The PDK used here is ASAP7 with modified .lib files: the timing, capacitance and power values were changed, while the .lef, .gds and wire RC files are unchanged. All results below are for the modified .lib, and differ from what the original PDK gives.

`src/rtl/axi_pkg.sv`:
```
// Shared AXI definitions: burst types, response codes, size helper and
// the write-master FSM state encoding.
package axi_pkg;

  localparam logic [1:0] BURST_FIXED = 2'b00;
  localparam logic [1:0] BURST_INCR  = 2'b01;
  localparam logic [1:0] BURST_WRAP  = 2'b10;

  localparam logic [1:0] RESP_OKAY   = 2'b00;
  localparam logic [1:0] RESP_EXOKAY = 2'b01;
  localparam logic [1:0] RESP_SLVERR = 2'b10;
  localparam logic [1:0] RESP_DECERR = 2'b11;

  typedef enum logic [1:0] {
    IDLE = 2'd0,
    ADDR = 2'd1,
    DATA = 2'd2,
    RESP = 2'd3
  } wr_state_e;

  // AxSIZE encoding for a bus of the given width in bits.
  function automatic logic [2:0] size_from_width(input int unsigned width);
    return 3'($clog2(width / 8));
  endfunction

endpackage

```
`src/rtl/burst_splitter.sv`:
```
// Combinational burst arithmetic: next burst length from the remaining beat
// count, address after the current burst, and per-beat remaining decrement.
module burst_splitter
  import axi_pkg::*;
#(
  parameter int unsigned AXI_DW_g  = 64,
  parameter int unsigned AXI_AW_g  = 32,
  parameter int unsigned MAX_LEN_g = 16
) (
  input  logic [AXI_AW_g-1:0] addr_i,
  input  logic [15:0]         rem_i,
  input  logic [7:0]          cur_len_i,
  output logic [7:0]          len_o,
  output logic [AXI_AW_g-1:0] next_addr_o,
  output logic [15:0]         rem_dec_o
);

  localparam logic [2:0]  Size   = size_from_width(AXI_DW_g);
  localparam logic [15:0] MaxLen = 16'(MAX_LEN_g);

  logic [15:0] beats;

  always_comb begin
    beats       = (rem_i > MaxLen) ? MaxLen : rem_i;
    // With MAX_LEN_g = 256 the 256-1 result still fits in the 8-bit field.
    len_o       = 8'(beats - 16'd1);
    next_addr_o = addr_i + ((AXI_AW_g'(cur_len_i) + AXI_AW_g'(1)) << Size);
    rem_dec_o   = rem_i - 16'd1;
  end

endmodule

```
`src/rtl/axi_burst_wr_mst.sv`:
```
// AXI4 write-burst master: splits a (start address, beat count) command into
// INCR bursts of at most MAX_LEN_g beats, one burst outstanding at a time.
module axi_burst_wr_mst
  import axi_pkg::*;
#(
  parameter int unsigned AXI_DW_g  = 64,
  parameter int unsigned AXI_AW_g  = 32,
  parameter int unsigned MAX_LEN_g = 16
) (
  input  logic                clk_i,
  input  logic                rst_n_i,
  input  logic                cmd_valid_i,
  output logic                cmd_ready_o,
  input  logic [AXI_AW_g-1:0] cmd_addr_i,
  input  logic [15:0]         cmd_beats_i,
  input  logic                s_valid_i,
  output logic                s_ready_o,
  input  logic [AXI_DW_g-1:0] s_data_i,
  output logic                m_axi_awvalid_o,
  input  logic                m_axi_awready_i,
  output logic [AXI_AW_g-1:0] m_axi_awaddr_o,
  output logic [7:0]          m_axi_awlen_o,
  output logic [2:0]          m_axi_awsize_o,
  output logic [1:0]          m_axi_awburst_o,
  output logic [2:0]          m_axi_awprot_o,
  output logic [3:0]          m_axi_awcache_o,
  output logic                m_axi_wvalid_o,
  input  logic                m_axi_wready_i,
  output logic [AXI_DW_g-1:0] m_axi_wdata_o,
  output logic [3:0]          m_axi_wstrb_o,
  output logic                m_axi_wlast_o,
  input  logic                m_axi_bvalid_i,
  output logic                m_axi_bready_o,
  input  logic [1:0]          m_axi_bresp_i,
  output logic                done_o,
  output logic                err_o
);

  wr_state_e           state_q, state_d;
  logic [AXI_AW_g-1:0] addr_q, addr_d;
  logic [15:0]         rem_q, rem_d;
  logic [7:0]          len_q, len_d;
  logic [7:0]          cnt_q, cnt_d;
  logic                done_q, done_d;
  logic                err_q, err_d;

  logic [15:0]         split_rem;
  logic [7:0]          split_len;
  logic [AXI_AW_g-1:0] split_addr;
  logic [15:0]         split_rem_dec;
  logic                in_data;
  logic                w_hs;

  // In IDLE the first burst is sized straight from the incoming command.
  assign split_rem = (state_q == IDLE) ? cmd_beats_i : rem_q;

  burst_splitter #(
    .AXI_DW_g  (AXI_DW_g),
    .AXI_AW_g  (AXI_AW_g),
    .MAX_LEN_g (MAX_LEN_g)
  ) u_burst_splitter (
    .addr_i      (addr_q),
    .rem_i       (split_rem),
    .cur_len_i   (len_q),
    .len_o       (split_len),
    .next_addr_o (split_addr),
    .rem_dec_o   (split_rem_dec)
  );

  assign in_data = (state_q == DATA);
  assign w_hs    = in_data && s_valid_i && m_axi_wready_i;

  always_comb begin
    state_d = state_q;
    addr_d  = addr_q;
    rem_d   = rem_q;
    len_d   = len_q;
    cnt_d   = cnt_q;
    err_d   = err_q;
    done_d  = 1'b0;
    unique case (state_q)
      IDLE: begin
        if (cmd_valid_i) begin
          addr_d = cmd_addr_i;
          rem_d  = cmd_beats_i;
          len_d  = split_len;
          err_d  = 1'b0;
          if (cmd_beats_i == 16'd0) begin
            done_d = 1'b1;
          end else begin
            state_d = ADDR;
          end
        end
      end
      ADDR: begin
        if (m_axi_awready_i) begin
          state_d = DATA;
          cnt_d   = 8'd0;
        end
      end
      DATA: begin
        if (w_hs) begin
          cnt_d = cnt_q + 8'd1;
          rem_d = split_rem_dec;
          if (cnt_q == len_q) begin
            state_d = RESP;
          end
        end
      end
      RESP: begin
        if (m_axi_bvalid_i) begin
          if (m_axi_bresp_i != RESP_OKAY) begin
            err_d = 1'b1;
          end
          addr_d = split_addr;
          if (rem_q == 16'd0) begin
            state_d = IDLE;
            done_d  = 1'b1;
          end else begin
            state_d = ADDR;
            len_d   = split_len;
          end
        end
      end
      default: state_d = IDLE;
    endcase
  end

  always_ff @(posedge clk_i or negedge rst_n_i) begin
    if (!rst_n_i) begin
      state_q <= IDLE;
      addr_q  <= '0;
      rem_q   <= '0;
      len_q   <= '0;
      cnt_q   <= '0;
      done_q  <= 1'b0;
      err_q   <= 1'b0;
    end else begin
      state_q <= state_d;
      addr_q  <= addr_d;
      rem_q   <= rem_d;
      len_q   <= len_d;
      cnt_q   <= cnt_d;
      done_q  <= done_d;
      err_q   <= err_d;
    end
  end

  assign cmd_ready_o     = (state_q == IDLE);
  assign m_axi_awvalid_o = (state_q == ADDR);
  assign m_axi_awaddr_o  = addr_q;
  assign m_axi_awlen_o   = len_q;
  assign m_axi_awsize_o  = size_from_width(AXI_DW_g);
  assign m_axi_awburst_o = BURST_INCR;
  assign m_axi_awprot_o  = 3'b000;
  assign m_axi_awcache_o = 4'b0000;

  // Stream and W channel are coupled only while a burst is in its data phase.
  assign m_axi_wvalid_o  = in_data && s_valid_i;
  assign s_ready_o       = in_data && m_axi_wready_i;
  assign m_axi_wdata_o   = in_data ? s_data_i : '0;
  assign m_axi_wstrb_o   = 4'hF;
  assign m_axi_wlast_o   = in_data && (cnt_q == len_q);
  assign m_axi_bready_o  = (state_q == RESP);

  assign done_o = done_q;
  assign err_o  = err_q;

endmodule
```
`config.mk`:
```
export PLATFORM = asap7
export DESIGN_NAME = axi_burst_wr_mst
export DESIGN_NICKNAME = d
export VERILOG_FILES = /design/src/rtl/axi_pkg.sv /design/src/rtl/burst_splitter.sv /design/src/rtl/axi_burst_wr_mst.sv
export SDC_FILE = /design/constraint.sdc
export NUM_CORES = 1
export LEC_CHECK = 0
export BUFFER_PORTS_ARGS = -buffer_cell BUFx2_ASAP7_75t_R
export CORE_MARGIN = 2.5
export CORE_UTILIZATION = 48
export CORNER = TC
export DETAILED_ROUTE_END_ITERATION = 8
export GPL_ROUTABILITY_DRIVEN = 0
export MAX_ROUTING_LAYER = M5
export PLACE_DENSITY = 0.8
export RECOVER_POWER = 100
export SLEW_MARGIN = 20
export SYNTH_ARGS = -nofsm -noshare
export SYNTH_HDL_FRONTEND = slang
export SYNTH_HIERARCHICAL = 1
export SYNTH_MINIMUM_KEEP_SIZE = 0
export SYNTH_SLANG_ARGS = --single-unit
export TC_NLDM_LIB_FILES = /design/modified/asap7sc7p5t_AO_RVT_TT_nldm_211120.lib /design/modified/asap7sc7p5t_INVBUF_RVT_TT_nldm_220122.lib /design/modified/asap7sc7p5t_OA_RVT_TT_nldm_211120.lib /design/modified/asap7sc7p5t_SIMPLE_RVT_TT_nldm_211120.lib /design/modified/asap7sc7p5t_SEQ_RVT_TT_nldm_220123.lib
```
`constraint.sdc`:
```
# times in ps, capacitances in fF
create_clock -name clk_i -period 705 [get_ports clk_i]
set_input_delay 141 -clock clk_i [delete_from_list [all_inputs] [get_ports clk_i]]
set_output_delay 141 -clock clk_i [all_outputs]
set_load 5 [all_outputs]
```
`asap7_excerpts/config.mk`:
```
# From asap7/config.mk (excerpt)
# The design's config.mk overrides what is set with ?=.
export DONT_USE_CELLS          = *x1p*_ASAP7* *xp*_ASAP7*
export DONT_USE_CELLS          += SDF* ICG*
export MIN_ROUTING_LAYER       ?= M2
export MIN_CLK_ROUTING_LAYER   ?= M4
export MAX_ROUTING_LAYER       ?= M7
```
`asap7_excerpts/tech.lef`:
```
# From asap7/lef/asap7_tech_1x_201209.lef (excerpt)
LAYER M1
  TYPE ROUTING ;
  DIRECTION VERTICAL ;
  PITCH 0.036 ;
  WIDTH 0.018 ;
END M1
LAYER M2
  TYPE ROUTING ;
  DIRECTION HORIZONTAL ;
  WIDTH 0.018 ;
  PITCH 0.045 0.036 ;
END M2
LAYER M3
  TYPE ROUTING ;
  DIRECTION VERTICAL ;
  PITCH 0.036 ;
  WIDTH 0.018 ;
END M3
LAYER M4
  TYPE ROUTING ;
  DIRECTION HORIZONTAL ;
  PITCH 0.048 ;
  WIDTH 0.024 ;
END M4
LAYER M5
  TYPE ROUTING ;
  DIRECTION VERTICAL ;
  PITCH 0.048 ;
  WIDTH 0.024 ;
END M5
LAYER M6
  TYPE ROUTING ;
  DIRECTION HORIZONTAL ;
  PITCH 0.064 ;
  WIDTH 0.032 ;
END M6
LAYER M7
  TYPE ROUTING ;
  DIRECTION VERTICAL ;
  PITCH 0.064 ;
  WIDTH 0.032 ;
  TYPE ROUTING ;
  DIRECTION VERTICAL ;
END M7
# From asap7/lef/asap7sc7p5t_28_R_1x_220121a.lef (excerpt)
SITE asap7sc7p5t
  CLASS CORE ;
  SIZE 0.054 BY 0.270 ;
END asap7sc7p5t
```
`asap7_excerpts/setRC.tcl`:
```
# From asap7/setRC.tcl (excerpt)
# Resistance in kohm and capacitance in fF, per um of wire. Final timing uses extracted values instead.
set_layer_rc -layer M2 -resistance 4.62311E-02 -capacitance 1.84542E-01
set_layer_rc -layer M3 -resistance 3.63251E-02 -capacitance 1.53955E-01
set_layer_rc -layer M4 -resistance 2.03083E-02 -capacitance 1.89434E-01
set_layer_rc -layer M5 -resistance 1.93005E-02 -capacitance 1.71593E-01
set_layer_rc -layer M6 -resistance 1.18619E-02 -capacitance 1.76146E-01
set_layer_rc -layer M7 -resistance 1.25311E-02 -capacitance 1.47030E-01
set_wire_rc -signal -resistance 3.23151E-02 -capacitance 1.73323E-01
set_wire_rc -clock -resistance 5.13971E-02 -capacitance 1.44549E-01
```
`asap7_excerpts/modified/cells.lib`:
```
/* Modified .lib (not the original ASAP7 values) */
/* An excerpt, not the whole library; the values are the modified ones that the flow read. Cells:
   for some kinds of gate, the type with the most total area after synthesis of run 1. Some cells of
   the worst setup path after synthesis of run 1 are included. Delay tables are given for some arcs
   of that path, cut to the rows and columns near its slews and loads. Of an arc's conditions, only
   those that set its delay on the path are kept. The other tables are samples, cut to their first
   index points. All files have the units and conditions of the first. Everything else is left out.
   */
/* /design/modified/asap7sc7p5t_AO_RVT_TT_nldm_211120.lib (modified) */
library (asap7sc7p5t_AO_RVT_TT_nldm_211120) {
  delay_model : table_lookup;
  capacitive_load_unit (1,ff);
  leakage_power_unit : "1pW";
  time_unit : "1ps";
  voltage_unit : "1V";
  nom_voltage : 0.7;
  lu_table_template (delay_template_7x7_x1) {
    variable_1 : input_net_transition;
    variable_2 : total_output_net_capacitance;
  }
  power_lut_template (power_template_7x7_x1) {
    variable_1 : input_transition_time;
    variable_2 : total_output_net_capacitance;
  }
  cell (AO21x1_ASAP7_75t_R) {
    area : 0.08748;
    leakage_power () {
      value : 135.893;
    }
    pin (Y) {
      direction : output;
      function : "(A1 * A2) + (B)";
      internal_power () {
        related_pin : "B";
        when : "(!A1 * !A2)";
        rise_power (power_template_7x7_x1) {
          index_1 ("5, 10");
          index_2 ("0.72, 1.44");
          values ( \
            "0.129372, 0.134561", \
            "0.124047, 0.128943" \
          );
        }
      }
    }
    pin (A1) {
      direction : input;
      capacitance : 0.394778;
    }
    pin (A2) {
      direction : input;
      capacitance : 0.404714;
    }
    pin (B) {
      direction : input;
      capacitance : 0.405223;
    }
  }
  cell (AO31x2_ASAP7_75t_R) {
    area : 0.23328;
    pin (Y) {
      direction : output;
      function : "(A1 * A2 * A3) + (B)";
      timing () {
        related_pin : "A1";
        timing_sense : positive_unate;
        timing_type : combinational;
        cell_fall (delay_template_7x7_x1) {
          index_1 ("10, 20, 40");
          index_2 ("1.44, 2.88, 5.76");
          values ( \
            "25.7481, 29.7462, 36.6383", \
            "28.9633, 32.9512, 39.8142", \
            "34.002, 38.1381, 45.1752" \
          );
        }
      }
    }
    pin (A1) {
      direction : input;
      capacitance : 0.786368;
    }
    pin (A2) {
      direction : input;
      capacitance : 0.731967;
    }
    pin (A3) {
      direction : input;
      capacitance : 0.724661;
    }
    pin (B) {
      direction : input;
      capacitance : 0.64736;
    }
  }
}
/* /design/modified/asap7sc7p5t_INVBUF_RVT_TT_nldm_220122.lib (modified) */
library (asap7sc7p5t_INVBUF_RVT_TT_nldm_211120) {
  lu_table_template (delay_template_7x7_x1) {
    variable_1 : input_net_transition;
    variable_2 : total_output_net_capacitance;
  }
  cell (BUFx12f_ASAP7_75t_R) {
    area : 0.26244;
    pin (Y) {
      direction : output;
      function : "A";
      timing () {
        related_pin : "A";
        timing_sense : positive_unate;
        timing_type : combinational;
        cell_fall (delay_template_7x7_x1) {
          index_1 ("20, 40");
          index_2 ("5.76, 11.52");
          values ( \
            "25.947, 28.7768", \
            "33.1066, 36.0299" \
          );
        }
      }
    }
    pin (A) {
      direction : input;
      capacitance : 1.61659;
    }
  }
  cell (BUFx2_ASAP7_75t_R) {
    area : 0.0729;
    leakage_power () {
      value : 109.141;
    }
    pin (Y) {
      direction : output;
      function : "A";
    }
    pin (A) {
      direction : input;
      capacitance : 0.368653;
    }
  }
  cell (INVx1_ASAP7_75t_R) {
    area : 0.04374;
    leakage_power () {
      value : 37.3459;
    }
    pin (Y) {
      direction : output;
      function : "!A";
      timing () {
        related_pin : "A";
        timing_sense : negative_unate;
        timing_type : combinational;
        cell_fall (delay_template_7x7_x1) {
          index_1 ("10, 20");
          index_2 ("0.72, 1.44");
          values ( \
            "10.7982, 14.2234", \
            "14.1485, 18.724" \
          );
        }
      }
    }
    pin (A) {
      direction : input;
      capacitance : 0.477345;
    }
  }
}
/* /design/modified/asap7sc7p5t_OA_RVT_TT_nldm_211120.lib (modified) */
library (asap7sc7p5t_OA_RVT_TT_nldm_211120) {
  lu_table_template (delay_template_7x7_x1) {
    variable_1 : input_net_transition;
    variable_2 : total_output_net_capacitance;
  }
  cell (OA21x2_ASAP7_75t_R) {
    area : 0.10206;
    leakage_power () {
      value : 168.931;
    }
    pin (Y) {
      direction : output;
      function : "(A1 * B) + (A2 * B)";
    }
    pin (A1) {
      direction : input;
      capacitance : 0.432654;
    }
    pin (A2) {
      direction : input;
      capacitance : 0.456215;
    }
    pin (B) {
      direction : input;
      capacitance : 0.44667;
    }
  }
  cell (OA33x2_ASAP7_75t_R) {
    area : 0.1458;
    pin (Y) {
      direction : output;
      function : "(A1 * B1) + (A1 * B2) + (A1 * B3) + (A2 * B1) + (A2 * B2) + (A2 * B3) + (A3 * B1) + (A3 * B2) + (A3 * B3)";
      timing () {
        related_pin : "B3";
        timing_sense : positive_unate;
        timing_type : combinational;
        when : "(A1 * !A2 * !A3 * !B1 * !B2)";
        cell_fall (delay_template_7x7_x1) {
          index_1 ("5, 10, 20");
          index_2 ("1.44, 2.88");
          values ( \
            "46.7193, 52.821", \
            "48.2749, 54.4261", \
            "51.5167, 57.6003" \
          );
        }
      }
    }
    pin (A1) {
      direction : input;
      capacitance : 0.402287;
    }
    pin (A2) {
      direction : input;
      capacitance : 0.378947;
    }
    pin (A3) {
      direction : input;
      capacitance : 0.429344;
    }
    pin (B1) {
      direction : input;
      capacitance : 0.428112;
    }
    pin (B2) {
      direction : input;
      capacitance : 0.412992;
    }
    pin (B3) {
      direction : input;
      capacitance : 0.456353;
    }
  }
}
/* /design/modified/asap7sc7p5t_SIMPLE_RVT_TT_nldm_211120.lib (modified) */
library (asap7sc7p5t_SIMPLE_RVT_TT_nldm_211120) {
  lu_table_template (delay_template_7x7_x1) {
    variable_1 : input_net_transition;
    variable_2 : total_output_net_capacitance;
  }
  power_lut_template (power_template_7x7_x1) {
    variable_1 : input_transition_time;
    variable_2 : total_output_net_capacitance;
  }
  cell (AND2x2_ASAP7_75t_R) {
    area : 0.08748;
    pin (Y) {
      direction : output;
      function : "(A * B)";
      timing () {
        related_pin : "A";
        timing_sense : positive_unate;
        timing_type : combinational;
        cell_fall (delay_template_7x7_x1) {
          index_1 ("10, 20, 40");
          index_2 ("1.44, 2.88");
          values ( \
            "35.8462, 41.1736", \
            "41.9423, 47.077", \
            "52.8993, 58.1818" \
          );
        }
      }
    }
    pin (A) {
      direction : input;
      capacitance : 0.381828;
    }
    pin (B) {
      direction : input;
      capacitance : 0.415794;
    }
  }
  cell (AND3x1_ASAP7_75t_R) {
    area : 0.08748;
    leakage_power () {
      value : 78.5928;
    }
    pin (Y) {
      direction : output;
      function : "(A * B * C)";
      internal_power () {
        related_pin : "C";
        rise_power (power_template_7x7_x1) {
          index_1 ("5, 10, 20");
          index_2 ("0.72, 1.44, 2.88");
          values ( \
            "0.0682664, 0.0712442, 0.0744449", \
            "0.0660215, 0.0688629, 0.0720828", \
            "0.062712, 0.06529, 0.0668894" \
          );
        }
      }
    }
    pin (A) {
      direction : input;
      capacitance : 0.465906;
    }
    pin (B) {
      direction : input;
      capacitance : 0.436882;
    }
    pin (C) {
      direction : input;
      capacitance : 0.436309;
    }
  }
  cell (FAx1_ASAP7_75t_R) {
    area : 0.20412;
    pin (CON) {
      direction : output;
      function : "(!A * !B) + (!A * !CI) + (!B * !CI)";
      timing () {
        related_pin : "CI";
        timing_sense : negative_unate;
        timing_type : combinational;
        when : "(A * !B)";
        cell_fall (delay_template_7x7_x1) {
          index_1 ("40, 80, 160");
          index_2 ("1.44, 2.88, 5.76");
          values ( \
            "30.5693, 39.3087, 56.5621", \
            "39.9109, 51.5552, 70.6393", \
            "52.1935, 67.5534, 93.4366" \
          );
        }
      }
    }
    pin (SN) {
      direction : output;
      function : "(A * B * !CI) + (A * !B * CI) + (!A * B * CI) + (!A * !B * !CI)";
    }
    pin (A) {
      direction : input;
      capacitance : 1.29714;
    }
    pin (B) {
      direction : input;
      capacitance : 1.41766;
    }
    pin (CI) {
      direction : input;
      capacitance : 1.06107;
    }
  }
  cell (MAJx2_ASAP7_75t_R) {
    area : 0.13122;
    leakage_power () {
      value : 206.473;
    }
    pin (Y) {
      direction : output;
      function : "(A * B) + (A * C) + (B * C)";
    }
    pin (A) {
      direction : input;
      capacitance : 0.424309;
    }
    pin (B) {
      direction : input;
      capacitance : 0.800674;
    }
    pin (C) {
      direction : input;
      capacitance : 0.680897;
    }
  }
  cell (NAND2x1_ASAP7_75t_R) {
    area : 0.08748;
    leakage_power () {
      value : 64.7772;
    }
    pin (Y) {
      direction : output;
      function : "(!A) + (!B)";
    }
    pin (A) {
      direction : input;
      capacitance : 0.752539;
    }
    pin (B) {
      direction : input;
      capacitance : 0.752652;
    }
  }
  cell (NAND3x1_ASAP7_75t_R) {
    area : 0.16038;
    pin (Y) {
      direction : output;
      function : "(!A) + (!B) + (!C)";
      timing () {
        related_pin : "C";
        timing_sense : negative_unate;
        timing_type : combinational;
        cell_rise (delay_template_7x7_x1) {
          index_1 ("10, 20, 40");
          index_2 ("0.72, 1.44");
          values ( \
            "19.8221, 23.6609", \
            "24.4046, 28.0726", \
            "33.0131, 37.3342" \
          );
        }
      }
    }
    pin (A) {
      direction : input;
      capacitance : 0.983121;
    }
    pin (B) {
      direction : input;
      capacitance : 0.957851;
    }
    pin (C) {
      direction : input;
      capacitance : 0.91808;
    }
  }
  cell (NOR2x1_ASAP7_75t_R) {
    area : 0.08748;
    leakage_power () {
      value : 60.7265;
    }
    pin (Y) {
      direction : output;
      function : "(!A * !B)";
      timing () {
        related_pin : "A";
        timing_sense : negative_unate;
        timing_type : combinational;
        cell_rise (delay_template_7x7_x1) {
          index_1 ("5, 10");
          index_2 ("0.72, 1.44");
          values ( \
            "14.6239, 19.0447", \
            "16.9931, 21.4488" \
          );
        }
      }
    }
    pin (A) {
      direction : input;
      capacitance : 0.771047;
    }
    pin (B) {
      direction : input;
      capacitance : 0.783229;
    }
  }
  cell (OR3x1_ASAP7_75t_R) {
    area : 0.08748;
    leakage_power () {
      value : 131.386;
    }
    pin (Y) {
      direction : output;
      function : "(A) + (B) + (C)";
      timing () {
        related_pin : "A";
        timing_sense : positive_unate;
        timing_type : combinational;
        cell_rise (delay_template_7x7_x1) {
          index_1 ("5, 10");
          index_2 ("0.72, 1.44, 2.88");
          values ( \
            "14.7682, 18.1652, 24.6206", \
            "16.6282, 20.0187, 26.4844" \
          );
        }
      }
    }
    pin (A) {
      direction : input;
      capacitance : 0.508698;
    }
    pin (B) {
      direction : input;
      capacitance : 0.475633;
    }
    pin (C) {
      direction : input;
      capacitance : 0.475879;
    }
  }
  cell (TIEHIx1_ASAP7_75t_R) {
    area : 0.04374;
    leakage_power () {
      value : 0.596246;
    }
    pin (H) {
      direction : output;
      function : "1";
    }
  }
  cell (XNOR2x2_ASAP7_75t_R) {
    area : 0.16038;
    leakage_power () {
      value : 236.537;
    }
    pin (Y) {
      direction : output;
      function : "(A * B) + (!A * !B)";
      timing () {
        related_pin : "A";
        timing_sense : positive_unate;
        timing_type : combinational;
        when : "B";
        cell_rise (delay_template_7x7_x1) {
          index_1 ("5, 10, 20");
          index_2 ("1.44, 2.88, 5.76");
          values ( \
            "22.3441, 26.115, 32.5908", \
            "23.5222, 27.2926, 33.7697", \
            "25.8161, 29.574, 36.027" \
          );
        }
      }
    }
    pin (A) {
      direction : input;
      capacitance : 0.797577;
    }
    pin (B) {
      direction : input;
      capacitance : 0.771085;
    }
  }
}
/* /design/modified/asap7sc7p5t_SEQ_RVT_TT_nldm_220123.lib (modified) */
library (asap7sc7p5t_SEQ_RVT_TT_nldm_220123) {
  lu_table_template (delay_template_7x7) {
    variable_1 : input_net_transition;
    variable_2 : total_output_net_capacitance;
  }
  power_lut_template (passive_power_template_7x1) {
    variable_1 : input_transition_time;
  }
  cell (DFFASRHQNx1_ASAP7_75t_R) {
    area : 0.37908;
    leakage_power () {
      value : 328.953;
    }
    pin (QN) {
      direction : output;
      function : "IQN";
      timing () {
        related_pin : "CLK";
        timing_sense : non_unate;
        timing_type : rising_edge;
        cell_fall (delay_template_7x7) {
          index_1 ("5, 10, 20");
          index_2 ("1.44, 2.88, 5.76");
          values ( \
            "94.1755, 108.89, 130.645", \
            "96.9698, 111.692, 133.447", \
            "102.411, 117.136, 138.895" \
          );
        }
      }
    }
    pin (CLK) {
      direction : input;
      capacitance : 0.370319;
      internal_power () {
        when : "(!D * !RESETN * !SETN * !QN)";
        rise_power (passive_power_template_7x1) {
          index_1 ("5, 10");
          values ( \
            "0.333767, 0.330135" \
          );
        }
      }
    }
    pin (D) {
      direction : input;
      capacitance : 0.449343;
    }
    pin (RESETN) {
      direction : input;
      capacitance : 0.591832;
    }
    pin (SETN) {
      direction : input;
      capacitance : 0.86356;
    }
    ff (IQN,IQNN) {
      clear : "!SETN";
      clocked_on : "CLK";
      next_state : "!D";
      preset : "!RESETN";
    }
  }
}
```
(results with the modified .lib)
* After elaboration in Yosys (flattened, before gate mapping)
Index checks and enable logic that the tools add are counted.
** Cells by class
- Add/sub/neg operators :: 5
- Order comparisons :: 1
- Equality and inequality tests :: 12
- Multiplexer cells :: 33
- Reduce and logical (&&, ||, !) cells :: 17
** Operators with widths (number)
- 32-bit 2-to-1 mux :: 2
- 64-bit 2-to-1 mux :: 1
- 32-bit one-hot mux with 2 select lines :: 1
- 16-bit 2-to-1 mux :: 3
- 8-bit 2-to-1 mux :: 6
- 32-bit adder :: 1
- 16-bit logical NOT :: 2
- 16-bit one-hot mux with 2 select lines :: 1
- 8-bit one-hot mux with 2 select lines :: 2
- 16-bit by 5-bit greater-than comparator with 1-bit output, second input constant :: 1
- 16-bit by 1-bit subtractor with 16-bit output, second input constant :: 1
- 2-bit 2-to-1 mux :: 6
- 8-bit by 1-bit adder with 9-bit output, second input constant :: 1
- 3-bit AND reduction :: 3
- 8-bit by 1-bit adder with 8-bit output, second input constant :: 1
- 8-bit equality test :: 1
- 1-bit 2-to-1 mux :: 8
- 2-bit by 1-bit inequality test with 1-bit output, second input constant :: 4
- 2-bit inequality test, second input constant :: 4
- 2-bit one-hot mux with 4 select lines :: 1
- 4-bit AND reduction :: 2
- 2-bit nonzero test :: 4
- 8-bit by 1-bit subtractor with 8-bit output, second input constant :: 1
- 6-bit AND reduction :: 1
- 5 further kinds :: 10
** Word-level totals
- Bits in registers :: 68
- Input bits :: 121
- Output and inout port bits :: 128
- Logic and storage cells :: 75

* Longest topological paths before layout
Gate-level depths: netlist of run 1.
- Depth after elaboration :: 8
- Depth in mapped cells :: 19
- Depth with buffers taken out :: 16

* Modules after synthesis
The synthesis of run 1 kept the hierarchy.
** By module, submodules not included
- axi_burst_wr_mst :: instances 1, cells an instance 606, area an instance 72.200 um^2, sequential area each 25.777 um^2
- burst_splitter :: instances 1, cells an instance 189, area an instance 22.060 um^2, sequential area each 0.000 um^2

* Worst setup path before layout of run 1
Ideal clock, no wire load.
- Path type :: register -> register
- Start point :: reg len_q[0] (netlist: m_axi_awlen_o[0])
- End point :: reg addr_q[17] (netlist: m_axi_awaddr_o[17])
- Library setup time :: 30.3 ps
- Arrival time :: 785.3 ps
- Required time :: 674.8 ps
- Setup slack :: -110.6 ps
- Cell stages (with the launch flop) :: 20
- Path buffers :: 3
- Period minus slack after synthesis :: 815.6 ps
- Cell sequence :: DFFASRHQNx1 INVx1 BUFx6f INVx1 AND2x2 FAx1 FAx1 AND3x1 OA33x2 OA211x2 AO31x2 OA211x2 AND3x4 BUFx12f NAND3x1 AND2x2 AND2x2 AO21x1 AO21x1 BUFx2
** On the way
- Longest elaborated chain between the ends :: 4
** Ends and longest elaborated chain
- start, declared :: RTL line axi_burst_wr_mst.sv:42 : logic [7:0] len_q, len_d;
- start signal, assigned :: RTL line axi_burst_wr_mst.sv:142 : len_q <= len_d;
- 8-bit by 1-bit adder with 9-bit output :: RTL line burst_splitter.sv:27 : next_addr_o = addr_i + ((AXI_AW_g'(cur_len_i) + AXI_AW_g'(1)) << Size);
- 32-bit adder :: RTL line burst_splitter.sv:27
- via split_addr[17] :: RTL line axi_burst_wr_mst.sv:49 : logic [AXI_AW_g-1:0] split_addr;
- 32-bit 2-to-1 mux :: RTL line axi_burst_wr_mst.sv:111 : if (m_axi_bvalid_i) begin
- 32-bit one-hot mux with 2 select lines :: RTL line axi_burst_wr_mst.sv:81 : unique case (state_q)
- end signal, assigned :: RTL line axi_burst_wr_mst.sv:140 : addr_q <= addr_d;
- end, declared :: RTL line axi_burst_wr_mst.sv:40 : logic [AXI_AW_g-1:0] addr_q, addr_d;
The timed path passes the listed nets, and every way through them passes these cells. The select of a mux whose other input is x is not followed.
A chain may end at the register's enable or synchronous reset.

* Worst setup path after layout of run 1
- Start point :: reg len_q[0] (netlist: m_axi_awlen_o[0])
- End point :: reg addr_q[31] (netlist: m_axi_awaddr_o[31])
The elaborated chain is that of the path after synthesis.

* The excerpt's cells in the synthesized netlist of run 1
** Instances and area
- DFFASRHQNx1 :: number 68, area 25.777 um^2
- AO21x1 :: number 113, area 9.885 um^2
- AND3x1 :: number 101, area 8.835 um^2
- BUFx2 :: number 110, area 8.019 um^2
- AND2x2 :: number 81, area 7.086 um^2
- XNOR2x2 :: number 34, area 5.453 um^2
- NAND2x1 :: number 39, area 3.412 um^2
- OA21x2 :: number 28, area 2.858 um^2
- INVx1 :: number 54, area 2.362 um^2
- NOR2x1 :: number 22, area 1.925 um^2
- OR3x1 :: number 21, area 1.837 um^2
- BUFx12f :: number 2, area 0.525 um^2
- MAJx2 :: number 4, area 0.525 um^2
- NAND3x1 :: number 3, area 0.481 um^2
- AO31x2 :: number 2, area 0.467 um^2
- FAx1 :: number 2, area 0.408 um^2
- OA33x2 :: number 1, area 0.146 um^2
- TIEHIx1 :: number 1, area 0.044 um^2
- other types (30) :: number 109, area 14.216 um^2
- total :: number 795, area 94.260 um^2

* Worst setup path after synthesis of run 1, arc by arc
Ideal clock, no wire load.
** Start of the path
- Path type :: register -> register
- Clock arrival at the launching flip-flop :: 0.0 ps
** Arcs
- DFFASRHQNx1 :: arc CLK -> QN, edge in and out rise -> fall, input transition 0.0 ps, output load 2.00 fF, arc delay 97.1 ps, arrival at the output 97.1 ps
- INVx1 :: arc A -> Y, edge in and out fall -> rise, input transition 51.5 ps, output load 5.83 fF, arc delay 62.1 ps, arrival at the output 159.2 ps
- BUFx6f :: arc A -> Y, edge in and out rise -> rise, input transition 83.4 ps, output load 5.65 fF, arc delay 41.3 ps, arrival at the output 200.5 ps
- INVx1 :: arc A -> Y, edge in and out rise -> fall, input transition 18.0 ps, output load 0.37 fF, arc delay 11.4 ps, arrival at the output 211.9 ps
- AND2x2 :: arc A -> Y, edge in and out fall -> fall, input transition 11.0 ps, output load 1.06 fF, arc delay 35.1 ps, arrival at the output 246.9 ps
- FAx1 :: arc CI -> CON, edge in and out fall -> rise, input transition 17.9 ps, output load 1.87 fF, arc delay 32.7 ps, arrival at the output 279.6 ps
- FAx1 :: arc CI -> CON, edge in and out rise -> fall, input transition 61.6 ps, output load 2.41 fF, arc delay 42.5 ps, arrival at the output 322.1 ps
- AND3x1 :: arc C -> Y, edge in and out fall -> fall, input transition 53.2 ps, output load 0.46 fF, arc delay 45.3 ps, arrival at the output 367.4 ps
- OA33x2 :: arc B3 -> Y, edge in and out fall -> fall, input transition 13.2 ps, output load 0.30 fF, arc delay 44.5 ps, arrival at the output 411.9 ps
- OA211x2 :: arc B -> Y, edge in and out fall -> fall, input transition 17.3 ps, output load 1.54 fF, arc delay 51.4 ps, arrival at the output 463.3 ps
- AO31x2 :: arc A1 -> Y, edge in and out fall -> fall, input transition 20.7 ps, output load 1.61 fF, arc delay 29.6 ps, arrival at the output 492.9 ps
- OA211x2 :: arc A2 -> Y, edge in and out fall -> fall, input transition 13.1 ps, output load 2.65 fF, arc delay 48.2 ps, arrival at the output 541.1 ps
- AND3x4 :: arc C -> Y, edge in and out fall -> fall, input transition 25.6 ps, output load 3.56 fF, arc delay 58.8 ps, arrival at the output 600.0 ps
- BUFx12f :: arc A -> Y, edge in and out fall -> fall, input transition 24.9 ps, output load 6.00 fF, arc delay 27.8 ps, arrival at the output 627.8 ps
- NAND3x1 :: arc C -> Y, edge in and out fall -> rise, input transition 10.9 ps, output load 1.15 fF, arc delay 22.5 ps, arrival at the output 650.3 ps
- AND2x2 :: arc A -> Y, edge in and out rise -> rise, input transition 42.4 ps, output load 0.38 fF, arc delay 40.7 ps, arrival at the output 691.0 ps
- AND2x2 :: arc A -> Y, edge in and out rise -> rise, input transition 13.5 ps, output load 0.40 fF, arc delay 31.5 ps, arrival at the output 722.4 ps
- AO21x1 :: arc B -> Y, edge in and out rise -> rise, input transition 12.9 ps, output load 0.40 fF, arc delay 19.8 ps, arrival at the output 742.3 ps
- AO21x1 :: arc A2 -> Y, edge in and out rise -> rise, input transition 11.6 ps, output load 0.37 fF, arc delay 22.7 ps, arrival at the output 765.0 ps
- BUFx2 :: arc A -> Y, edge in and out rise -> rise, input transition 10.9 ps, output load 0.45 fF, arc delay 20.4 ps, arrival at the output 785.3 ps
** At the end point
- Arrival time :: 785.3 ps
- Required time :: 674.7 ps
- Setup slack :: -110.6 ps

(results with the modified .lib)
==> run_results.csv, run 1 <==
group,metric,value,unit
outcome,status,"finished, violations left",
outcome,violations,"negative setup slack",
yosys,yosys.cell_count.top_type,"AO21x1",
placed_design,io_buffers,232,
route,drt_pass1_iterations,4,
critical_path,cp-end-kind,"flip-flop",
floorplan,start_util,0.491,
cells_and_area,area_growth,19.4,%
route,drt_iter0_drc,179,
yosys,avgSynthCellArea,0.119,sq um
yosys,synth-seq-cells,68,
yosys,yosysWarnings,33,
critical_path,required,772,ps
timing,min_period_over_period,1.04,
timing,clock.fmax,1.36,GHz
cells_and_area,drive_gt1_frac,0.465,
cells_and_area,fillCellCount,1032,
timing,min_period,737,ps
critical_path,crit_family,"simple AND/OR/NAND/NOR gates",
timing,fin_ws,-31.6,ps
clock_tree,cts_tree,"built",
timing,maxSlewHeadroom,0.0656,
cells_and_area,ff_latch_area,25.8,sq um
timing,tns,-330,ps
clock_tree,cts_buffer_depth,2,
clock_tree,numCtsBuffers,9,
floorplan,rows,51,
yosys,synth_cell_types,48,
global_routing,grt_pass1_wl,3.93,mm
floorplan,die_area,361,sq um
timing,skew,5.00,ps
route,vias,7674,
pwr,power.leakage,83.5,nW
global_routing,grt_max_degree,90,
critical_path,crit_type,"reg -> reg",
route,post_drt_wl_per_cell,2.34,microns
clock_tree,holdBufCountCts,0,
cells_and_area,antenna_cells,0,
pwr,ir_drop,2510,uV
route,drc,0,
timing,setup_violations,15,
route,drt_wl_total,2.63,mm
critical_path,cp.arrival,803,ps
placed_design,dp_hpwl,2.10,mm
global_routing,globalRouteTotalUtil,0.111,
critical_path,critPathMaxStageDelay,108,ps
route,viasPerCell,6.82,
floorplan,die_w,19.0,microns
flow_run,maxCapViolations,0,
min_path,hold_class,"in -> reg",
timing,hold_viol,0,
timing,slew_violations,0,
timing,rsz0062_at_grt,"true",
clock_tree,ctsRootBufferMaster,"BUFx4",
yosys,synthCells,795,
critical_path,path_cells,"INVx2 -> INVx3 -> AND2x4 -> FAx1 -> FAx1 -> BUFx6f -> OA21x2 -> OR3x1 -> OA211x2 -> AO31x2 -> OA211x2 -> AND3x4 -> AND5x1 -> XOR2x1 -> AND2x2 -> AO21x1 -> AO21x1",
cells_and_area,final_nets,1142,
clock_tree,clkSlewWorstSetupHoldPaths,24,ps
yosys,synth_area_leader_cell,"DFFASRHQNx1",
floorplan,fp.dieH,19.0,microns
critical_path,crit_path_start_kind,"flip-flop",
route,ant_nets,0,
floorplan,pin_count,249,
yosys,synth_top_area_frac,0.273,
global_routing,grt-ovfl-total,0,
clock_tree,cts_sinks,68,
clock_tree,htreeDepth,3,
critical_path,path_buf_inv,3,
yosys,synth.yosys.seq_area_share,0.273,
pwr,p_per_area,9440,nW/um^2
critical_path,cp_slowest_cell,"DFFASRHQNx1",
yosys,synthTopCellsByCount,"113 x AO21x1, 110 x BUFx2, 101 x AND3x1",
yosys,async_flop_share,1.00,
timing,worst_pin_slew,299,ps
critical_path,cp_max_fo,8,
yosys,syn_area,94.3,sq um
timing,hold_slack,95.3,ps
floorplan,core,192,sq um
cells_and_area,multiInputGateArea,55.6,sq um
clock_tree,insertion_delay,74,ps
yosys,synth-main-ff-cell,"DFFASRHQNx1",
yosys,synthTopCellsByArea,"DFFASRHQNx1 27%, AO21x1 10%, AND3x1 9.4%",
global_routing,grt_pass1_vias,7052,
state kept, by name, summed over array words and instances, names as in the netlist:
signal and count:
err_o 1, done_o 1, m_axi_awlen_o 8, cnt_q 8, state_q 2, rem_q 16, m_axi_awaddr_o 32
worst reg2reg max path, stage by stage, from the launching register on:
cell         delay, ps
DFFASRHQNx1        108
INVx2               37
INVx3               14
AND2x4              35
FAx1                32
FAx1                35
BUFx6f              33
OA21x2              30
OR3x1               31
OA211x2             52
AO31x2              29
OA211x2             53
AND3x4              69
AND5x1              54
XOR2x1              27
AND2x2              36
AO21x1              29
AO21x1              28
final timing paths:
check / startpoint / endpoint / slack, ps / depth (start not counted)
min reg2reg: err_o / err_o / 111 / 2
max in group asynchronous: rst_n_i / cnt_q[6] / 521 / 2
min: cmd_valid_i / done_o / 95 / 2
min in group asynchronous: rst_n_i / m_axi_awaddr_o[12] / 118 / 2
max reg2reg: m_axi_awlen_o[0] / m_axi_awaddr_o[31] / -32 / 17
max: m_axi_awlen_o[0] / m_axi_awaddr_o[31] / -32 / 17
logic make-up after synthesis:
group | Yosys count | share of synthesized area
simple gates | 306 | 0.299
flops | 68 | 0.273
xor+xnor | 60 | 0.103
other cells | 2 | 0.000928
fa+ha+maj | 6 | 0.00990
compound gates | 167 | 0.175
buf+inv | 186 | 0.139
power breakdown:
part / switching (mW) / leakage (nW) / internal (mW)
clock: 0.0344 / 1.51 / 0.0321
combinational: 0.399 / 69.0 / 0.353
sequential: 0.0269 / 13.0 / 0.216
total: 0.461 / 83.5 / 0.601
repair_timing:
item / 4_1_cts / 5_1_grt
setup buffers: 1 / 2
resized for setup: 1 / 2
hold endpoints to repair: 0 / 0
pin swaps: 4 / 2
gates cloned: 1 / 0
setup endpoints to repair: 15 / 16
per-layer routing:
layer  part of all wire  GRT usage  vias up  wire [microns]
M7                    0          -        -               0
M6                    0          -        0               0
M5                0.042     0.0249        0             111
M4                 0.22     0.0831       91             585
M3                 0.40      0.141      655            1040
M2                 0.34      0.175     3986             893
M1                    -          -     2942               -
final cells by class:
cell class	count	share of cell area
multi-input combinational	540	0.494
sequential	68	0.229
timing repair buffer	259	0.180
tie	84	0.0326
tap	102	0.0264
inverter	57	0.0236
clock buffer	15	0.0140
clock inverter	1	0.000518
per-stage QoR:
| step | utilization | setup slack (ps) | cell area, sq um | total power, mW | std cells |
|---|---|---|---|---|---|
| detailed placement | 0.579 | -36.5 | 111 | 1.00 | 1106 |
| global placement | 0.579 | -28.7 | 111 | 0.994 | 1106 |
| finish | 0.587 | -31.6 | 113 | 1.06 | 1126 |
| global route | 0.587 | -52.4 | 113 | 1.10 | 1126 |
| floorplan | - | -84.0 | 98.2 | 0.942 | 877 |
| CTS | 0.589 | -30.6 | 113 | 1.07 | 1124 |
cell usage in the layout, fill, tap and decap left out, drive strengths merged, types with 24 or more instances in the layout:
master and n:
AO21 113, INV 58, AND3 103, NAND2 40, XNOR2 36, BUF 274
DFFASRHQN 68, TIEHI 75, XOR2 24, OA21 28, AND2 82
Power figures use the tool's default switching activity.
==> run 2, diff against run 1 <==
--- a/config.mk
+++ b/config.mk
@@ -21,3 +21,4 @@
 export SYNTH_MINIMUM_KEEP_SIZE = 0
 export SYNTH_SLANG_ARGS = --single-unit
 export TC_NLDM_LIB_FILES = /design/modified/asap7sc7p5t_AO_RVT_TT_nldm_211120.lib /design/modified/asap7sc7p5t_INVBUF_RVT_TT_nldm_220122.lib /design/modified/asap7sc7p5t_OA_RVT_TT_nldm_211120.lib /design/modified/asap7sc7p5t_SIMPLE_RVT_TT_nldm_211120.lib /design/modified/asap7sc7p5t_SEQ_RVT_TT_nldm_220123.lib
+export TNS_END_PERCENT = 20
(results with the modified .lib)
==> run_results.csv, run 2 (synthesis results as in run 1) <==
group,metric,value,unit
timing,setup_violations,11,
pwr,total_power,1.06,mW
critical_path,required,772,ps
cells_and_area,fillCellCount,1065,
global_routing,grt_pass1_vias,7019,
clock_tree,htreeDepth,3,
route,drt_pass1_iterations,4,
clock_tree,cts_resized,0,
timing,fin_ws,-23.1,ps
cells_and_area,ff_latch_area,25.8,sq um
cells_and_area,final_common_cell,"BUFx2",
min_path,hold_class,"in -> reg",
floorplan,die_w,19.0,microns
timing,hold_viol,0,
critical_path,r2r_end,"m_axi_awaddr_o[31]",
floorplan,pin_count,249,
clock_tree,cts_buffer_depth,2,
critical_path,crit_path_start_kind,"flip-flop",
cells_and_area,antenna_cells,0,
route,wl_m4,575,microns
route,wl_m2,873,microns
timing,hold_slack,97.6,ps
critical_path,cp.arrival,795,ps
route,vias,7605,
floorplan,core,192,sq um
timing,rsz0062_at_grt,"true",
critical_path,crit_start,"m_axi_awlen_o[0]",
cells_and_area,fin_util,0.584,
timing,worst_pin_slew,309,ps
floorplan,rows,51,
pwr,ir_drop,3050,uV
route,post_drt_wl_per_cell,2.28,microns
global_routing,globalRouteTotalUtil,0.108,
clock_tree,insertion_delay,73,ps
route,dr_wl_m3,1.02,mm
timing,min_period_over_period,1.03,
cells_and_area,drive_gt1_frac,0.462,
min_path,whs_path_depth,2,
pwr,p_per_area,9460,nW/um^2
flow_run,maxCapViolations,0,
critical_path,cp_max_fo,8,
min_path,min_from,"cmd_valid_i",
cells_and_area,final_cell_mix,"241 x BUFx2, 113 x AO21x1, 101 x AND3x1",
cells_and_area,largest_reg_flops,32,
route,ant_nets,0,
floorplan,fp.dieH,19.0,microns
pwr,power.leakage,82.4,nW
critical_path,r2r_setup_slack,-23,ps
min_path,whs_endpoint,"done_o",
critical_path,cp-end-kind,"flip-flop",
cells_and_area,area_growth,18.9,%
outcome,status,"finished, violations left",
clock_tree,cts_tree,"built",
clock_tree,cts_sinks,68,
critical_path,crit_type,"reg -> reg",
route,drt_wl_total,2.56,mm
route,drt_iter0_drc,147,
timing,slew_violations,0,
timing,clock.fmax,1.37,GHz
critical_path,reg2regPathDepth,17,
floorplan,die_area,361,sq um
clock_tree,clkSlewWorstSetupHoldPaths,24,ps
critical_path,rr_startpoint,"m_axi_awlen_o[0]",
timing,min_period,728,ps
global_routing,grt_max_degree,90,
outcome,violations,"negative setup slack",
route,viasPerCell,6.77,
timing,maxSlewHeadroom,0.0349,
global_routing,grt-ovfl-total,0,
route,drc,0,
floorplan,start_util,0.491,
clock_tree,ctsRootBufferMaster,"BUFx4",
placed_design,io_buffers,232,
clock_tree,numCtsBuffers,9,
global_routing,grt_pass1_wl,3.83,mm
timing,skew,4.31,ps
placed_design,dp_hpwl,2.05,mm
cells_and_area,final_nets,1140,
cells_and_area,multiInputGateArea,55.4,sq um
run 2: area by class of cell:
| class | instances | share of cell area |
|---|---|---|
| multi-input combinational | 540 | 0.494 |
| timing repair buffer | 257 | 0.178 |
| inverter | 57 | 0.0237 |
| sequential | 68 | 0.230 |
| clock buffer | 16 | 0.0152 |
| tap | 102 | 0.0265 |
| tie | 84 | 0.0328 |
run 2: worst max-delay path: stages (launching register included):
cell and delay (ps):
DFFASRHQNx1 107, INVx2 33, INVx3 13, AND2x4 34, FAx1 32, FAx1 35
BUFx6f 32, OA21x2 30, OR3x1 31, OA211x2 51, AO31x2 29, OA211x2 52
AND3x4 67, AND5x1 53, XOR2x1 27, AND2x2 36, AO21x1 29, AO21x1 28
run 2: metrics by stage:
step	TNS, ps	instances	area (sq um)	setup slack (ps)
final	-190	1124	112	-23.1
after global routing	-531	1124	112	-49.9
after CTS	-212	1124	113	-24.5
after detailed placement	-297	1107	111	-31.6
after global placement	-174	1107	111	-20.6
after floorplan	-1138	877	98.0	-86.5
run 2: timing repair:
item | in CTS | in global routing
setup buffers | 0 | 0
cloned | 1 | 0
hold buffers | 0 | 0
endpoints found under the hold margin | 0 | 0
setup endpoints to repair | 13 | 16
run 2: worst max path at each step:
stage / end / slack, ps / depth (start not counted)
after global placement: m_axi_awaddr_o[19] / -21 / 17
after floorplan: m_axi_awaddr_o[17] / -86 / 19
after global routing: m_axi_awaddr_o[31] / -50 / 17
after detailed placement: m_axi_awaddr_o[31] / -32 / 15
final: m_axi_awaddr_o[31] / -23 / 17
after CTS: m_axi_awaddr_o[31] / -24 / 17
run 2: routing by layer:
layer | track usage | share of wire | up-vias
M3 | 0.140 | 0.40 | 599
M2 | 0.165 | 0.34 | 3987
M6 | - | 0 | 0
M4 | 0.0841 | 0.22 | 83
M5 | 0.0219 | 0.033 | 0
M7 | - | 0 | -
M1 | - | - | 2936
run 2: where the power goes:
| group | internal (mW) | total, mW | leakage [nW] | switching [mW] |
|---|---|---|---|---|
| sequential | 0.216 | 0.242 | 13.0 | 0.0261 |
| clock | 0.0341 | 0.0686 | 1.60 | 0.0345 |
| combinational | 0.355 | 0.750 | 67.7 | 0.395 |
==> run 3, diff against run 2 <==
--- a/config.mk
+++ b/config.mk
@@ -7,12 +7,13 @@
 export LEC_CHECK = 0
 export BUFFER_PORTS_ARGS = -buffer_cell BUFx2_ASAP7_75t_R
 export CORE_MARGIN = 2.5
-export CORE_UTILIZATION = 48
+export CORE_UTILIZATION = 49
 export CORNER = TC
+export CTS_BUF_LIST = BUFx4_ASAP7_75t_R BUFx8_ASAP7_75t_R
 export DETAILED_ROUTE_END_ITERATION = 8
 export GPL_ROUTABILITY_DRIVEN = 0
 export MAX_ROUTING_LAYER = M5
-export PLACE_DENSITY = 0.8
+export PLACE_DENSITY = 0.81
 export RECOVER_POWER = 100
 export SLEW_MARGIN = 20
 export SYNTH_ARGS = -nofsm -noshare
(results with the modified .lib)
==> run_results.csv, run 3 (synthesis results as in run 1) <==
group,metric,value,unit
outcome,status,"finished, violations left",
outcome,violations,"negative setup slack",
critical_path,crit_path_start_kind,"flip-flop",
timing,skew,4.64,ps
clock_tree,numCtsBuffers,9,
pwr,power.leakage,82.5,nW
clock_tree,cts_sinks,68,
critical_path,cp-end-kind,"flip-flop",
timing,min_period,732,ps
pwr,p_per_area,9450,nW/um^2
cells_and_area,drive_gt1_frac,0.463,
floorplan,die_w,18.9,microns
route,drt_wl_total,2.59,mm
min_path,min_from,"cmd_valid_i",
global_routing,grt_max_degree,90,
clock_tree,cts_buffer_depth,2,
pwr,ir_drop,2520,uV
timing,tns,-271,ps
timing,worst_pin_slew,315,ps
global_routing,grt-ovfl-total,0,
cells_and_area,largest_reg_flops,32,
global_routing,grt_pass1_vias,7034,
pwr,total_power,1.06,mW
cells_and_area,final_area,112,sq um
cells_and_area,area_growth,18.9,%
route,vias,7638,
clock_tree,cts_tree,"built",
floorplan,rows,50,
timing,fin_ws,-27.5,ps
min_path,hold_class,"in -> reg",
cells_and_area,antenna_cells,0,
critical_path,cp.arrival,801,ps
critical_path,cp_max_fo,8,
critical_path,cp_slowest_cell,"DFFASRHQNx1",
timing,setup_violations,13,
route,drc,0,
floorplan,start_util,0.505,
clock_tree,ctsRootBufferMaster,"BUFx4",
critical_path,crit_start,"m_axi_awlen_o[0]",
floorplan,die_area,356,sq um
clock_tree,htreeDepth,3,
cells_and_area,fin_util,0.601,
timing,clock.fmax,1.37,GHz
cells_and_area,final_common_cell,"BUFx2",
critical_path,crit_type,"reg -> reg",
global_routing,grt_pass1_wl,3.91,mm
placed_design,io_buffers,232,
route,ant_nets,0,
critical_path,critPathMaxStageDelay,110,ps
placed_design,place_area,111,sq um
timing,rsz0062_at_grt,"true",
route,drt_iter0_drc,176,
cells_and_area,final_nets,1140,
timing,maxSlewHeadroom,0.0152,
clock_tree,holdBufCountCts,0,
route,drt_pass1_iterations,4,
floorplan,core,187,sq um
route,viasPerCell,6.81,
clock_tree,clkSlewWorstSetupHoldPaths,24,ps
clock_tree,insertion_delay,73,ps
placed_design,dp_hpwl,2.06,mm
route,post_drt_wl_per_cell,2.31,microns
critical_path,required,773,ps
floorplan,fp.dieH,18.9,microns
timing,hold_viol,0,
flow_run,maxCapViolations,0,
cells_and_area,final_cell_mix,"242 x BUFx2, 113 x AO21x1, 101 x AND3x1",
critical_path,rr_startpoint,"m_axi_awlen_o[0]",
global_routing,globalRouteTotalUtil,0.111,
timing,slew_violations,0,
timing,min_period_over_period,1.04,
floorplan,pin_count,249,
critical_path,path_cells,"INVx2 -> INVx3 -> AND2x4 -> FAx1 -> FAx1 -> BUFx6f -> OA21x2 -> OR3x1 -> OA211x2 -> AO31x2 -> OA211x2 -> AND3x4 -> AND5x1 -> XOR2x1 -> AND2x2 -> AO21x1 -> AO21x1",
cells_and_area,fillCellCount,1066,
timing,hold_slack,94.5,ps
==> run 3: path summary, 6_finish.rpt <==
check	endpoint	slack [ps]	cells after the start
max in group asynchronous	rem_q[10]	512	2
min	done_o	94	2
min reg2reg	err_o	109	2
max reg2reg	m_axi_awaddr_o[28]	-27	17
min in group asynchronous	m_axi_awaddr_o[8]	118	2
max	m_axi_awaddr_o[28]	-27	17
==> run 3: worst max-delay path: cells and delay by family (launching register included) <==
kind	cells	cell delay, ps
buffers and inverters	3	79
AO/OA/AOI/OAI	6	220
flip-flops	1	110
adder cells (fa/ha/maj)	2	66
XOR/XNOR	1	27
AND/OR/NAND/NOR	5	224
==> run 3: where the power goes <==
part,internal (mW),leakage (nW),switching (mW)
combinational,0.354,67.9,0.397
clock,0.0308,1.54,0.0354
sequential,0.216,13.0,0.0267
total,0.600,82.5,0.459
==> run 3: what timing repair did <==
item	CTS	global route
resized for setup	1	2
pin swaps	2	4
setup endpoints to repair	13	16
cloned	1	0
setup buffers	1	0
==> run 3: metal layers <==
layer | wire [microns] | part of all wire | global-route usage | up-vias
M7 | 0 | 0 | - | -
M6 | 0 | 0 | - | 0
M5 | 72 | 0.028 | 0.0200 | 0
M4 | 585 | 0.23 | 0.0863 | 77
M3 | 1050 | 0.41 | 0.145 | 643
M2 | 883 | 0.34 | 0.173 | 3982
M1 | - | - | - | 2936
==> run 3: final cells by class <==
type / instances / area [sq um] / area share
Tie cell: 84 / 3.67 / 0.0328
Inverter: 57 / 2.65 / 0.0237
Tap cell: 100 / 2.92 / 0.0260
Clock buffer: 12 / 1.37 / 0.0122
Multi-Input combinational cell: 540 / 55.6 / 0.496
Timing Repair Buffer: 257 / 19.8 / 0.177
Clock inverter: 4 / 0.277 / 0.00247
Sequential cell: 68 / 25.8 / 0.230
==> run 3: metrics by stage <==
stage / worst slack, ps / cells
after floorplan: -86.5 / 877
after global placement: -18.4 / 1104
after detailed placement: -30.8 / 1104
after CTS: -25.9 / 1122
after global routing: -47.8 / 1122
final: -27.5 / 1122
